[src/rtl/mem_port_arbiter.sv]
// Single-port memory arbiter between fetch (IF) and load/store (LS) with a fetch starvation guard.
// Optional macro MEM_ARB_PERF_EN adds saturating performance counters.
module mem_port_arbiter #(
  parameter int unsigned ADDR_W   = 32,
  parameter int unsigned DATA_W   = 32,
  parameter int unsigned MAX_WAIT = 4
) (
  input  logic              clk,
  input  logic              rst,
  input  logic              if_req,
  input  logic [ADDR_W-1:0] if_addr,
  output logic              if_ack,
  output logic [DATA_W-1:0] if_rdata,
  input  logic              ls_req,
  input  logic              ls_we,
  input  logic [ADDR_W-1:0] ls_addr,
  input  logic [DATA_W-1:0] ls_wdata,
  output logic              ls_ack,
  output logic [DATA_W-1:0] ls_rdata,
  output logic              mem_req,
  output logic              mem_we,
  output logic [ADDR_W-1:0] mem_addr,
  output logic [DATA_W-1:0] mem_wdata,
  input  logic              mem_ready,
  input  logic [DATA_W-1:0] mem_rdata,
  output logic              stall_if,
  output logic              stall_ls,
  output logic              busy
`ifdef MEM_ARB_PERF_EN
  ,
  output logic [31:0]       perf_if_cnt,
  output logic [31:0]       perf_ls_cnt,
  output logic [31:0]       perf_conflict_cnt
`endif
);

  typedef enum logic [2:0] {IDLE, BUSY_IF, BUSY_LS, DONE_IF, DONE_LS} state_t;

  localparam logic [7:0] MAX_WAIT_C = 8'(MAX_WAIT);

  state_t     state;
  logic [7:0] starve_cnt;
  logic       ls_win;

  assign ls_win   = ls_req && (!if_req || (starve_cnt < MAX_WAIT_C));
  assign stall_if = if_req & ~if_ack;
  assign stall_ls = ls_req & ~ls_ack;
  assign busy     = (state != IDLE);

  always_ff @(posedge clk or posedge rst) begin
    if (rst) begin
      state      <= IDLE;
      starve_cnt <= '0;
      if_ack     <= 1'b0;
      ls_ack     <= 1'b0;
      if_rdata   <= '0;
      ls_rdata   <= '0;
      mem_req    <= 1'b0;
      mem_we     <= 1'b0;
      mem_addr   <= '0;
      mem_wdata  <= '0;
    end else begin
      if_ack <= 1'b0;
      ls_ack <= 1'b0;
      case (state)
        IDLE: begin
          // LS grants only count against fetch while fetch is actually waiting
          if (!if_req)
            starve_cnt <= '0;
          else if (ls_win)
            starve_cnt <= starve_cnt + 8'd1;
          else
            starve_cnt <= '0;
          if (ls_win) begin
            mem_req   <= 1'b1;
            mem_we    <= ls_we;
            mem_addr  <= ls_addr;
            mem_wdata <= ls_wdata;
            state     <= BUSY_LS;
          end else if (if_req) begin
            mem_req   <= 1'b1;
            mem_we    <= 1'b0;
            mem_addr  <= if_addr;
            mem_wdata <= '0;
            state     <= BUSY_IF;
          end
        end
        BUSY_IF: begin
          if (mem_ready) begin
            if_rdata <= mem_rdata;
            mem_req  <= 1'b0;
            mem_we   <= 1'b0;
            if_ack   <= 1'b1;
            state    <= DONE_IF;
          end
        end
        BUSY_LS: begin
          if (mem_ready) begin
            if (!mem_we)
              ls_rdata <= mem_rdata;
            mem_req <= 1'b0;
            mem_we  <= 1'b0;
            ls_ack  <= 1'b1;
            state   <= DONE_LS;
          end
        end
        DONE_IF, DONE_LS: state <= IDLE;
        default:          state <= IDLE;
      endcase
    end
  end

`ifdef MEM_ARB_PERF_EN
  always_ff @(posedge clk or posedge rst) begin
    if (rst) begin
      perf_if_cnt       <= '0;
      perf_ls_cnt       <= '0;
      perf_conflict_cnt <= '0;
    end else begin
      if (state == DONE_IF && perf_if_cnt != '1)
        perf_if_cnt <= perf_if_cnt + 32'd1;
      if (state == DONE_LS && perf_ls_cnt != '1)
        perf_ls_cnt <= perf_ls_cnt + 32'd1;
      if (state == IDLE && if_req && ls_req && perf_conflict_cnt != '1)
        perf_conflict_cnt <= perf_conflict_cnt + 32'd1;
    end
  end
`endif

endmodule

[config.mk]
export PLATFORM = asap7
export DESIGN_NAME = mem_port_arbiter
export DESIGN_NICKNAME = d
export VERILOG_FILES = /design/src/rtl/mem_port_arbiter.sv
export SDC_FILE = /design/constraint.sdc
export NUM_CORES = 1
export LEC_CHECK = 0
export ABC_AREA = 1
export BUFFER_PORTS_ARGS = -buffer_cell BUFx2_ASAP7_75t_R
export CAP_MARGIN = 10
export CORE_AREA = 1 1 16.1 16.3
export CORNER = BC
export CTS_BUF_LIST = BUFx4_ASAP7_75t_R BUFx8_ASAP7_75t_R
export CTS_CLUSTER_DIAMETER = 15
export DETAILED_ROUTE_END_ITERATION = 10
export DIE_AREA = 0 0 17.1 17.3
export GPL_TIMING_DRIVEN = 1
export HOLD_SLACK_MARGIN = 2.0
export PLACE_DENSITY = 0.81
export SYNTH_ARGS = -nofsm -noshare
export SYNTH_HDL_FRONTEND = slang
export SYNTH_SLANG_ARGS = --single-unit
[constraint.sdc]
# times in ps, capacitances in fF
create_clock -name clk -period 280 [get_ports clk]
set_clock_uncertainty 5 [all_clocks]
set_input_delay 42 -clock clk [delete_from_list [all_inputs] [get_ports clk]]
set_output_delay 42 -clock clk [all_outputs]
set_load 0.5 [all_outputs]
==> results of run 1 <==
-- report_power, final --
group	switching, mW	total, mW	leakage [nW]	internal (mW)
Combinational	0.893	1.78	40.7	0.883
Clock	0.292	0.620	3.50	0.327
Sequential	0.168	1.37	15.6	1.20
Total	1.35	3.76	59.7	2.41
-- state kept, by name, summed over array words and instances (netlist names) --
register,cells
mem_we,1
mem_addr,32
if_rdata,32
ls_ack,1
state,3
starve_cnt,3
mem_wdata,32
mem_req,1
if_ack,1
ls_rdata,32
-- stage by stage --
stage                util  hold WS, ps  instance area [sq um]  worst slack, ps  instances
floorplan               -         32.1                    102             92.2        783
global placement    0.540         33.3                    123             64.6       1143
detailed placement  0.540         33.9                    123             63.2       1143
CTS                 0.610         2.08                    139             53.1       1335
global route        0.614         2.03                    140             34.0       1347
finish              0.614         4.07                    140             36.6       1347
-- worst max-delay path, delay by kind of cell (launching register included) --
| kind | cells | cell delay, ps |
|---|---|---|
| flip-flops | 1 | 61 |
| AO/OA/AOI/OAI | 1 | 12 |
| buffers and inverters | 2 | 40 |
| AND/OR/NAND/NOR | 3 | 71 |
-- metal layers --
layer  part of all wire  up-vias
M7                    0        -
M6                    0        0
M5                0.037        0
M4                 0.13      116
M3                 0.47      624
M2                 0.36     4120
M1                    -     2996
-- area by class of cell --
type,count,area [sq um]
well taps,112,3.27
repair buffers,456,33.9
fillers,1110,88.0
clock buffers,20,3.35
clock inverters,11,0.860
inverters,181,8.02
tie cells,138,6.04
multi-input cells,291,32.1
flip-flops and latches,138,52.3
-- cells in the final DEF (no fill, tap or decap) --
cell,Yosys,final
NAND2x2_ASAP7_75t_R,11,12
INVx4_ASAP7_75t_R,0,4
TIEHIx1_ASAP7_75t_R,1,138
OR2x2_ASAP7_75t_R,1,1
INVx2_ASAP7_75t_R,3,7
OAI21x1_ASAP7_75t_R,68,68
NAND3x1_ASAP7_75t_R,2,2
AND4x1_ASAP7_75t_R,2,2
NOR3x1_ASAP7_75t_R,1,1
BUFx6f_ASAP7_75t_R,8,8
INVx3_ASAP7_75t_R,1,3
BUFx2_ASAP7_75t_R,17,441
AO22x1_ASAP7_75t_R,33,33
DFFASRHQNx1_ASAP7_75t_R,138,138
NAND3x2_ASAP7_75t_R,1,1
INVx5_ASAP7_75t_R,0,2
INVx1_ASAP7_75t_R,177,176
BUFx3_ASAP7_75t_R,4,7
AND3x1_ASAP7_75t_R,1,1
BUFx8_ASAP7_75t_R,0,18
OAI22x1_ASAP7_75t_R,32,32
OA21x2_ASAP7_75t_R,3,3
NOR2x2_ASAP7_75t_R,0,1
NOR2x1_ASAP7_75t_R,70,69
BUFx4_ASAP7_75t_R,0,2
AOI21x1_ASAP7_75t_R,1,1
NAND2x1_ASAP7_75t_R,25,24
AND2x2_ASAP7_75t_R,3,3
AO21x1_ASAP7_75t_R,35,35
OR4x1_ASAP7_75t_R,2,2
-- cell families after synthesis --
kind of cell,synth area share
compound gates,0.213
flops,0.546
buf+inv,0.121
simple gates,0.120
other cells,0.000456
-- final timing paths --
kind	from	endpoint	slack [ps]	cells past startpoint
setup reg to reg	state[1]	ls_rdata[11]	37	6
setup / recovery	state[1]	ls_rdata[11]	37	6
hold / removal	mem_rdata[6]	ls_rdata[6]	4	4
max in group asynchronous	rst	mem_addr[14]	176	4
min in group asynchronous	rst	if_rdata[20]	10	3
hold reg to reg	mem_req	mem_req	34	1
==> implementation parameters, run 1 <==
Parameter                              Value

Run status
  Result of the run ... finished clean

Power and ir drop
  Power density over the cells ... 26900 nW/um^2
  VDD IR max ... 0.00701 V
  Total power ... approximately 3.8 mW
  Lkg Pwr ... 59.7 nW

STA
  Worst slew margin relative to its limit ... 0.482
  Final-report max-slew violation count ... 0
  Crit path time final ... 243 ps
  Number of setup violations in the final report ... 0
  RSZ-0062 raised after global routing ... false
  Transition time at the pin with the least slew margin ... 166 ps
  Top achievable clock speed ... 4110 MHz
  Part of the cycle the worst path needs ... 0.869
  Setup TNS after final layout ... 0 ps
  Final Hold Fails ... 0

CTS
  Hold_buf cts ... 161
  Clock tree from TritonCTS ... done
  Level count of the clock H-tree ... 4
  Reg clk slew, reported paths ... 14 ps
  CTS Buffer Depth ... 2
  TritonCTS Sinks ... approximately 140
  Gates resized, CTS repair ... 0
  Buffer type at the clock tree root ... BUFx4_ASAP7_75t_R
  Count of buffers added by post-CTS timing repair for setup ... 0
  Clock insertion delay at the later pin of the skew report ... 57 ps
  Num CTS Buffers ... 17

Synthesis
  Cell area after synthesis ... 95.9 sq um
  Most common library cells after synthesis ... INVx1_ASAP7_75t_R (177), DFFASRHQNx1_ASAP7_75t_R (138), NOR2x1_ASAP7_75t_R (70)
  Prevailing post-synth register cell ... DFFASRHQNx1_ASAP7_75t_R
  Fraction of the yosys area taken by sequential cells ... 0.546
  Post-synthesis cell type count ... 27
  Gate Count Post-Synth ... between 600 and 700
  Cell taking the most area after synthesis ... DFFASRHQNx1_ASAP7_75t_R
  Count of state elements after synthesis ... between 100 and 150
  Total number of yosys warnings ... 1
  Synth top area cells ... DFFASRHQNx1_ASAP7_75t_R (55%), OAI21x1_ASAP7_75t_R (8.3%), INVx1_ASAP7_75t_R (8.1%), NOR2x1_ASAP7_75t_R (6.4%), OAI22x1_ASAP7_75t_R (4.9%)
  Async SR Flop Fraction ... 1.00
  Proportion of netlist area held by the largest area contributor ... 0.546
  Syn_area_per_cell ... 0.148 sq um
  Most common cell in the netlist ... INVx1_ASAP7_75t_R

Worst setup path
  Critical path's largest stage delay ... 61 ps
  Cell at the slowest stage of the critical path ... DFFASRHQNx1_ASAP7_75t_R
  Critical-path cell list ... INVx3 -> AND4x1 -> NAND2x2 -> BUFx6f -> NAND2x1 -> OAI21x1
  Arrival time at the worst endpoint ... 285 ps
  CP startpoint kind ... flop
  Kind of end point of the critical path ... flop
  Critical path type ... flop to flop
  Required time at the endpoint of the critical path ... 322 ps
  Biggest fanout along the worst timing path ... 64

Route
  Routed len/inst ... 1.74 um
  Via Count ... 7856
  Routed M2 length ... ~850 um
  DRT iter0 DRCs ... 128
  Remaining design rule violation count ... 0
  DR WL M4 ... a little under 300 um
  Via-per-instance ratio ... 5.83
  Post-detailed-routing wire length ... around 2300 um
  Count of TritonRoute iterations in the first routing pass ... 4
  Detail Route Antenna Nets ... 0
  Routed length on M3 ... 1110 um

Final layout
  Growth of design area from synthesis to finish ... 45.8%
  Number of antenna repair diodes ... 0
  Final nets ... 1357
  Layout cell share with drive strength beyond 1 ... 0.415

Global route
  M2 usage ... 0.216
  Global routing usage on M4 ... 0.0425
  Vias in the first global route ... 7667
  Layer carrying the most global-route usage ... M2
  Tot GR Track Use ... 0.0964
  Global-route wire length before repair ... roughly 3700 um
  Pin count of the biggest net entering global routing ... 65
  Remaining Overflow, GRT ... 0
  M3 routing resource usage after global routing ... 0.189

Floorplan
  Core area ... 228 sq um
  # IOs ... 269
  Horiz. Die Dim ... 17.1 um
  Die area ... 296 sq um
  Initial Util ... 0.421
  Height of the chip ... 17.3 um
  Placement Rows ... 56

Place
  Port buffer count ... approximately 270
  Placer congestion estimate ... approximately 0.54
  HPWL after detailed placement ... 1630 um

Min path
  Worst Hold Class ... input pin to flop

Flow run
  Max-cap viol count ... 0
Power figures use the tool's default switching activity.
==> run 2: changes to the inputs <==
Settings changed: CORE_AREA 1 1 16.1 16.3 to 1.2 1.2 14.7 18.2, DIE_AREA 0 0 17.1 17.3 to 0 0 15.9 19.4.
==> implementation parameters, run 2 (same netlist as run 1, synthesis figures left out) <==
Parameter                              Value

CTS
  Buffer type at the clock tree root ... BUFx4_ASAP7_75t_R
  Clock tree from TritonCTS ... done
  CTS Buffer Depth ... 2 (unchanged)
  Count of buffers added by post-CTS timing repair for setup ... 0 (unchanged)
  Level count of the clock H-tree ... 4 (unchanged)
  TritonCTS Sinks ... 138 (unchanged)
  Reg clk slew, reported paths ... 14 ps (about the same)
  Clock insertion delay at the later pin of the skew report ... 57 ps (about the same)
  Num CTS Buffers ... 17 (unchanged)

Route
  DRT iter0 DRCs ... 135 (+5.5%)
  Post-detailed-routing wire length ... 2510 um (+6.8%)
  Routed len/inst ... 1.80 um (+3.2%)
  Via Count ... 8149 (+3.7%)
  Count of TritonRoute iterations in the first routing pass ... 3 (-1)
  Via-per-instance ratio ... 5.85 (+0.23%)
  Remaining design rule violation count ... 0 (unchanged)
  Detail Route Antenna Nets ... 0 (unchanged)

Run status
  Result of the run ... finished clean

Place
  HPWL after detailed placement ... 1710 um (+5.2%)
  Placer congestion estimate ... 0.553 (+2.2%)
  Port buffer count ... 268 (unchanged)

Global route
  Remaining Overflow, GRT ... 0 (unchanged)
  Global-route wire length before repair ... 3950 um (+5.4%)
  Tot GR Track Use ... 0.0984 (+0.00194)
  Vias in the first global route ... 7889 (+2.9%)
  Pin count of the biggest net entering global routing ... 45 (-31%)

Final layout
  Commonest non-fill, non-tap cell in the layout ... BUFx2_ASAP7_75t_R
  Leading cell types in the layout, fill and taps excluded ... BUFx2_ASAP7_75t_R (471), INVx1_ASAP7_75t_R (176), DFFASRHQNx1_ASAP7_75t_R (138), TIEHIx1_ASAP7_75t_R (138), NOR2x1_ASAP7_75t_R (69)
  Layout cell share with drive strength beyond 1 ... 0.431 (+0.0161)
  Fillers ... 1024 (-7.7%)
  Final nets ... 1391 (+2.5%)
  Number of antenna repair diodes ... 0 (unchanged)
  Growth of design area from synthesis to finish ... 48.9%

STA
  Worst Hold Margin ... 4.70 ps (+0.626 ps)
  Crit path time final ... 243 ps (-0.176 ps)
  Top achievable clock speed ... 4110 MHz (about the same)
  Part of the cycle the worst path needs ... 0.869 (about the same)
  Final-report max-slew violation count ... 0 (unchanged)
  Final Hold Fails ... 0 (unchanged)
  Transition time at the pin with the least slew margin ... 111 ps (-54.4 ps)
  Setup TNS after final layout ... 0 ps (unchanged)
  Worst slew margin relative to its limit ... 0.652 (+0.170)
  RSZ-0062 raised after global routing ... false
  Number of setup violations in the final report ... 0 (unchanged)

Min path
  Worst Hold Class ... input pin to flop

Floorplan
  Initial Util ... 0.426 (+0.00507)
  Placement Rows ... 62 (+11%)
  Height of the chip ... 19.4 um (+12%)
  # IOs ... 269 (unchanged)
  Core area ... 225 sq um (-1.2%)
  Die area ... 308 sq um (+4.3%)
  Horiz. Die Dim ... 15.9 um (-7.0%)

Power and ir drop
  Switching component of the power ... 1.37 mW (+1.5%)
  Combinational fraction of design power ... 0.475 (+0.003)
  Fraction of power consumed by sequential logic ... 0.362 (about the same)
  Net Sw Frac ... 0.363 (+0.00300)
  Lkg Pwr ... 61.5 nW (+3.0%)
  Int Power ... 2.41 mW (+0.16%)
  Power density over the cells ... 26500 nW/um^2 (-1.4%)
  Clock power frac ... 0.163 (-0.002)
  VDD IR max ... 0.00793 V (+13%)

Worst setup path
  CP startpoint kind ... flop
  Critical path type ... flop to flop
  Arrival time at the worst endpoint ... 281 ps (-4 ps)
  Biggest fanout along the worst timing path ... 20 (-69%)
  Required time at the endpoint of the critical path ... 318 ps (-4 ps)
  Kind of end point of the critical path ... flop

Flow run
  Max-cap viol count ... 0 (unchanged)
-- run 2: cell count changes in the layout (fill, tap and decap cells not counted) --
cell	change
INVx4_ASAP7_75t_R	-1
INVx3_ASAP7_75t_R	+1
BUFx3_ASAP7_75t_R	+3
INVx2_ASAP7_75t_R	-1
INVx5_ASAP7_75t_R	+1
BUFx6f_ASAP7_75t_R	+1
BUFx8_ASAP7_75t_R	-2
BUFx4_ASAP7_75t_R	+3
BUFx2_ASAP7_75t_R	+30
-- run 2: layer usage --
metal,vias up,global-route usage,routed length [um]
M3,677,0.199,1230
M6,0,0,0
M4,144,0.0449,366
M5,0,0.0347,118
M2,4263,0.205,794
M7,-,0,0
M1,3065,-,-
-- run 2: critical path: stages (launching register included) --
cell and delay (ps):
DFFASRHQNx1_ASAP7_75t_R 63, NAND3x2_ASAP7_75t_R 34, NOR2x2_ASAP7_75t_R 41, BUFx6f_ASAP7_75t_R 31, OAI22x1_ASAP7_75t_R 20, BUFx2_ASAP7_75t_R 17
-- run 2: power by group through the flow --
| stage | logic [mW] | registers [mW] | clock network (mW) |
|---|---|---|---|
| floorplan | 1.11 | 1.36 | 0 |
| global placement | 1.58 | 1.38 | 0 |
| detailed placement | 1.60 | 1.38 | 0 |
| CTS | 1.78 | 1.37 | 0.625 |
| global route | 1.90 | 1.39 | 0.649 |
| finish | 1.80 | 1.37 | 0.619 |
-- run 2: final cells by class --
| type | instances | area, sq um | share of cell area |
|---|---|---|---|
| flip-flops and latches | 138 | 52.3 | 0.366 |
| repair buffers | 490 | 36.5 | 0.256 |
| multi-input cells | 291 | 32.1 | 0.225 |
| inverters | 181 | 8.02 | 0.0562 |
| tie cells | 138 | 6.04 | 0.0423 |
| well taps | 124 | 3.62 | 0.0253 |
| clock buffers | 21 | 3.31 | 0.0232 |
| clock inverters | 11 | 0.889 | 0.00623 |
-- run 2: worst paths after layout --
kind,start,endpoint,slack [ps],depth (start not counted)
max in group asynchronous,rst,mem_we,175,4
min,mem_rdata[1],ls_rdata[1],5,4
max,state[0],mem_addr[4],37,5
min in group asynchronous,rst,ls_rdata[21],8,3
min reg2reg,mem_req,mem_req,34,1
max reg2reg,state[0],mem_addr[4],37,5
-- run 2: what timing repair did --
action                                  4_1_cts  5_1_grt
resized for setup                             0        0
endpoints found under the hold margin       121       13
hold buffers                                190       13
endpoints found under the setup margin        0        0
-- run 2: metrics by stage --
step | total power, mW | utilization | setup slack [ps] | cell area (sq um) | instances
after floorplan | 2.48 | - | 92.2 | 102 | 783
after global placement | 2.96 | 0.550 | 50.6 | 124 | 1159
after detailed placement | 2.99 | 0.550 | 48.3 | 124 | 1159
after CTS | 3.77 | 0.630 | 43.7 | 142 | 1381
after global routing | 3.94 | 0.634 | 31.8 | 143 | 1394
final | 3.79 | 0.634 | 36.8 | 143 | 1394
==> run 3: changes to the inputs <==
Settings changed: ABC_CLOCK_PERIOD_IN_PS set to 250, PLACE_DENSITY 0.81 to 0.78, RECOVER_POWER set to 50.
Clock period 280 ps to 250 ps, I/O delays scaled along.
==> implementation parameters, run 3 (same netlist as run 1, synthesis figures left out) <==
Parameter                              Value

Floorplan
  Placement Rows ... 62 (unchanged)
  Horiz. Die Dim ... 15.9 um (unchanged)
  Initial Util ... 0.426 (unchanged)
  # IOs ... 269 (unchanged)
  Core area ... 225 sq um (unchanged)
  Die area ... 308 sq um (unchanged)
  Height of the chip ... 19.4 um (unchanged)

STA
  Transition time at the pin with the least slew margin ... 274 ps (+162 ps)
  Crit path time final ... 224 ps
  Final-report max-slew violation count ... 0 (unchanged)
  Part of the cycle the worst path needs ... 0.895
  Final worst setup slack ... 26.2 ps (-10.6 ps)
  Top achievable clock speed ... 4470 MHz
  Worst slew margin relative to its limit ... 0.145 (-0.507)
  Number of setup violations in the final report ... 0 (unchanged)
  Final Hold Fails ... 0 (unchanged)
  Setup TNS after final layout ... 0 ps (unchanged)
  RSZ-0062 raised after global routing ... false

Worst setup path
  Arrival time at the worst endpoint ... 181 ps (-100 ps)
  Critical-path cell list ... NAND3x2 -> BUFx2
  CP startpoint kind ... flop
  Crit path buffers/inverters ... 1 (-1)
  Critical path's largest stage delay ... 63 ps (about the same)
  Kind of end point of the critical path ... primary output
  Biggest fanout along the worst timing path ... 9 (-55%)
  Top delay family on crit path ... flip-flops
  Required time at the endpoint of the critical path ... 208 ps (-110 ps)
  Cell at the slowest stage of the critical path ... DFFASRHQNx1_ASAP7_75t_R
  Critical path type ... flop to primary output

CTS
  Count of buffers added by post-CTS timing repair for setup ... 0 (unchanged)
  Clock tree from TritonCTS ... done
  Num CTS Buffers ... 17 (unchanged)
  Level count of the clock H-tree ... 4 (unchanged)
  TritonCTS Sinks ... 138 (unchanged)
  Reg clk slew, reported paths ... 13 ps (about the same)
  Buffer type at the clock tree root ... BUFx4_ASAP7_75t_R
  CTS Buffer Depth ... 2 (unchanged)
  Clock insertion delay at the later pin of the skew report ... 58 ps (about the same)

Route
  Via-per-instance ratio ... 5.83 (-0.28%)
  DR WL M4 ... 353 um (-3.6%)
  DRT iter0 DRCs ... 156 (+16%)
  Via Count ... 8476 (+4.0%)
  Count of TritonRoute iterations in the first routing pass ... 4 (+1)
  Detail Route Antenna Nets ... 0 (unchanged)
  Routed len/inst ... 1.79 um (-0.57%)
  Routed length on M3 ... 1300 um (+5.8%)
  Routed M2 length ... 820 um (+3.3%)
  Remaining design rule violation count ... 0 (unchanged)
  Post-detailed-routing wire length ... 2600 um (+3.7%)

Power and ir drop
  Lkg Pwr ... 64.1 nW (+4.2%)
  VDD IR max ... 0.00921 V (+16%)
  Power density over the cells ... 29100 nW/um^2 (+9.6%)

Flow run
  Max-cap viol count ... 0 (unchanged)

Global route
  Vias in the first global route ... 8132 (+3.1%)
  Global-route wire length before repair ... 4050 um (+2.7%)
  Remaining Overflow, GRT ... 0 (unchanged)
  Tot GR Track Use ... 0.101 (+0.00308)
  Pin count of the biggest net entering global routing ... 45 (unchanged)

Final layout
  Growth of design area from synthesis to finish ... 53.5%
  Share of the core filled with cells in the final layout ... 0.654 (+0.0197)
  Commonest non-fill, non-tap cell in the layout ... BUFx2_ASAP7_75t_R
  Leading cell types in the layout, fill and taps excluded ... BUFx2_ASAP7_75t_R (532), INVx1_ASAP7_75t_R (178), DFFASRHQNx1_ASAP7_75t_R (138), TIEHIx1_ASAP7_75t_R (138), NOR2x1_ASAP7_75t_R (69)
  Number of antenna repair diodes ... 0 (unchanged)
  Design Area, Final ... 147 sq um (+3.1%)
  Final nets ... 1451 (+4.3%)
  Layout cell share with drive strength beyond 1 ... 0.456 (+0.0241)

Run status
  Result of the run ... finished clean

Place
  Total placed instance area ... 124 sq um (+0.26%)
  Placer congestion estimate ... 0.551 (-0.38%)
  Place WS ... 44.6 ps (-3.66 ps)
  Port buffer count ... 268 (unchanged)
  HPWL after detailed placement ... 1720 um (+0.26%)

Min path
  Worst Hold Class ... input pin to flop
==> run 3: cell types whose count changed in the layout (fill, tap and decap cells not counted), moves of 2 or more <==
cell                change
BUFx2_ASAP7_75t_R      +61
BUFx3_ASAP7_75t_R       +2
BUFx4_ASAP7_75t_R       -3
BUFx6f_ASAP7_75t_R      -3
INVx1_ASAP7_75t_R       +2
INVx2_ASAP7_75t_R       -2
==> run 3: tightest hold or removal path, cell delays in order <==
cell and delay, ps:
BUFx2_ASAP7_75t_R 10, BUFx2_ASAP7_75t_R 12, BUFx2_ASAP7_75t_R 12, AO22x1_ASAP7_75t_R 13
==> run 3: routing by layer <==
| metal | track usage | vias up |
|---|---|---|
| M5 | 0.0383 | 2 |
| M4 | 0.0466 | 137 |
| M3 | 0.204 | 679 |
| M6 | 0 | 0 |
| M2 | 0.209 | 4473 |
| M1 | - | 3185 |
| M7 | 0 | - |
==> run 3: worst paths after layout <==
path	from	endpoint	slack [ps]	depth (start not counted)
setup / recovery	state[0]	busy	26	2
hold / removal	ls_wdata[23]	mem_wdata[23]	9	4
setup reg to reg	state[1]	ls_rdata[4]	30	6
hold reg to reg	mem_req	mem_req	33	1
max in group asynchronous	rst	mem_wdata[23]	56	4
min in group asynchronous	rst	mem_addr[31]	58	3
==> run 3: stage by stage <==
step                std cells  power [mW]  hold WS [ps]
finish                   1454        4.28          9.13
global route             1454        4.45          4.73
CTS                      1434        4.26         -1.97
detailed placement       1162        3.35          33.4
global placement         1162        3.32          33.2
floorplan                 783        2.77          32.1
==> run 3: power by group <==
part	switching [mW]	internal, mW
clock	0.348	0.358
sequential	0.189	1.34
combinational	1.03	1.01
total	1.56	2.71
==> run 3: final cells by class <==
cell class              instances  area [sq um]
flip-flops and latches        138          52.3
well taps                     124          3.62
clock inverters                13          1.33
tie cells                     138          6.04
fillers                      1025          77.9
clock buffers                  19          3.18
multi-input cells             291          32.1
repair buffers                550          40.7
inverters                     181          7.96
==> run 3: repair_timing <==
action                    in CTS  in global routing
hold buffers                 240                 20
gates resized for setup        0                  0
hold endpoints to repair     164                 20
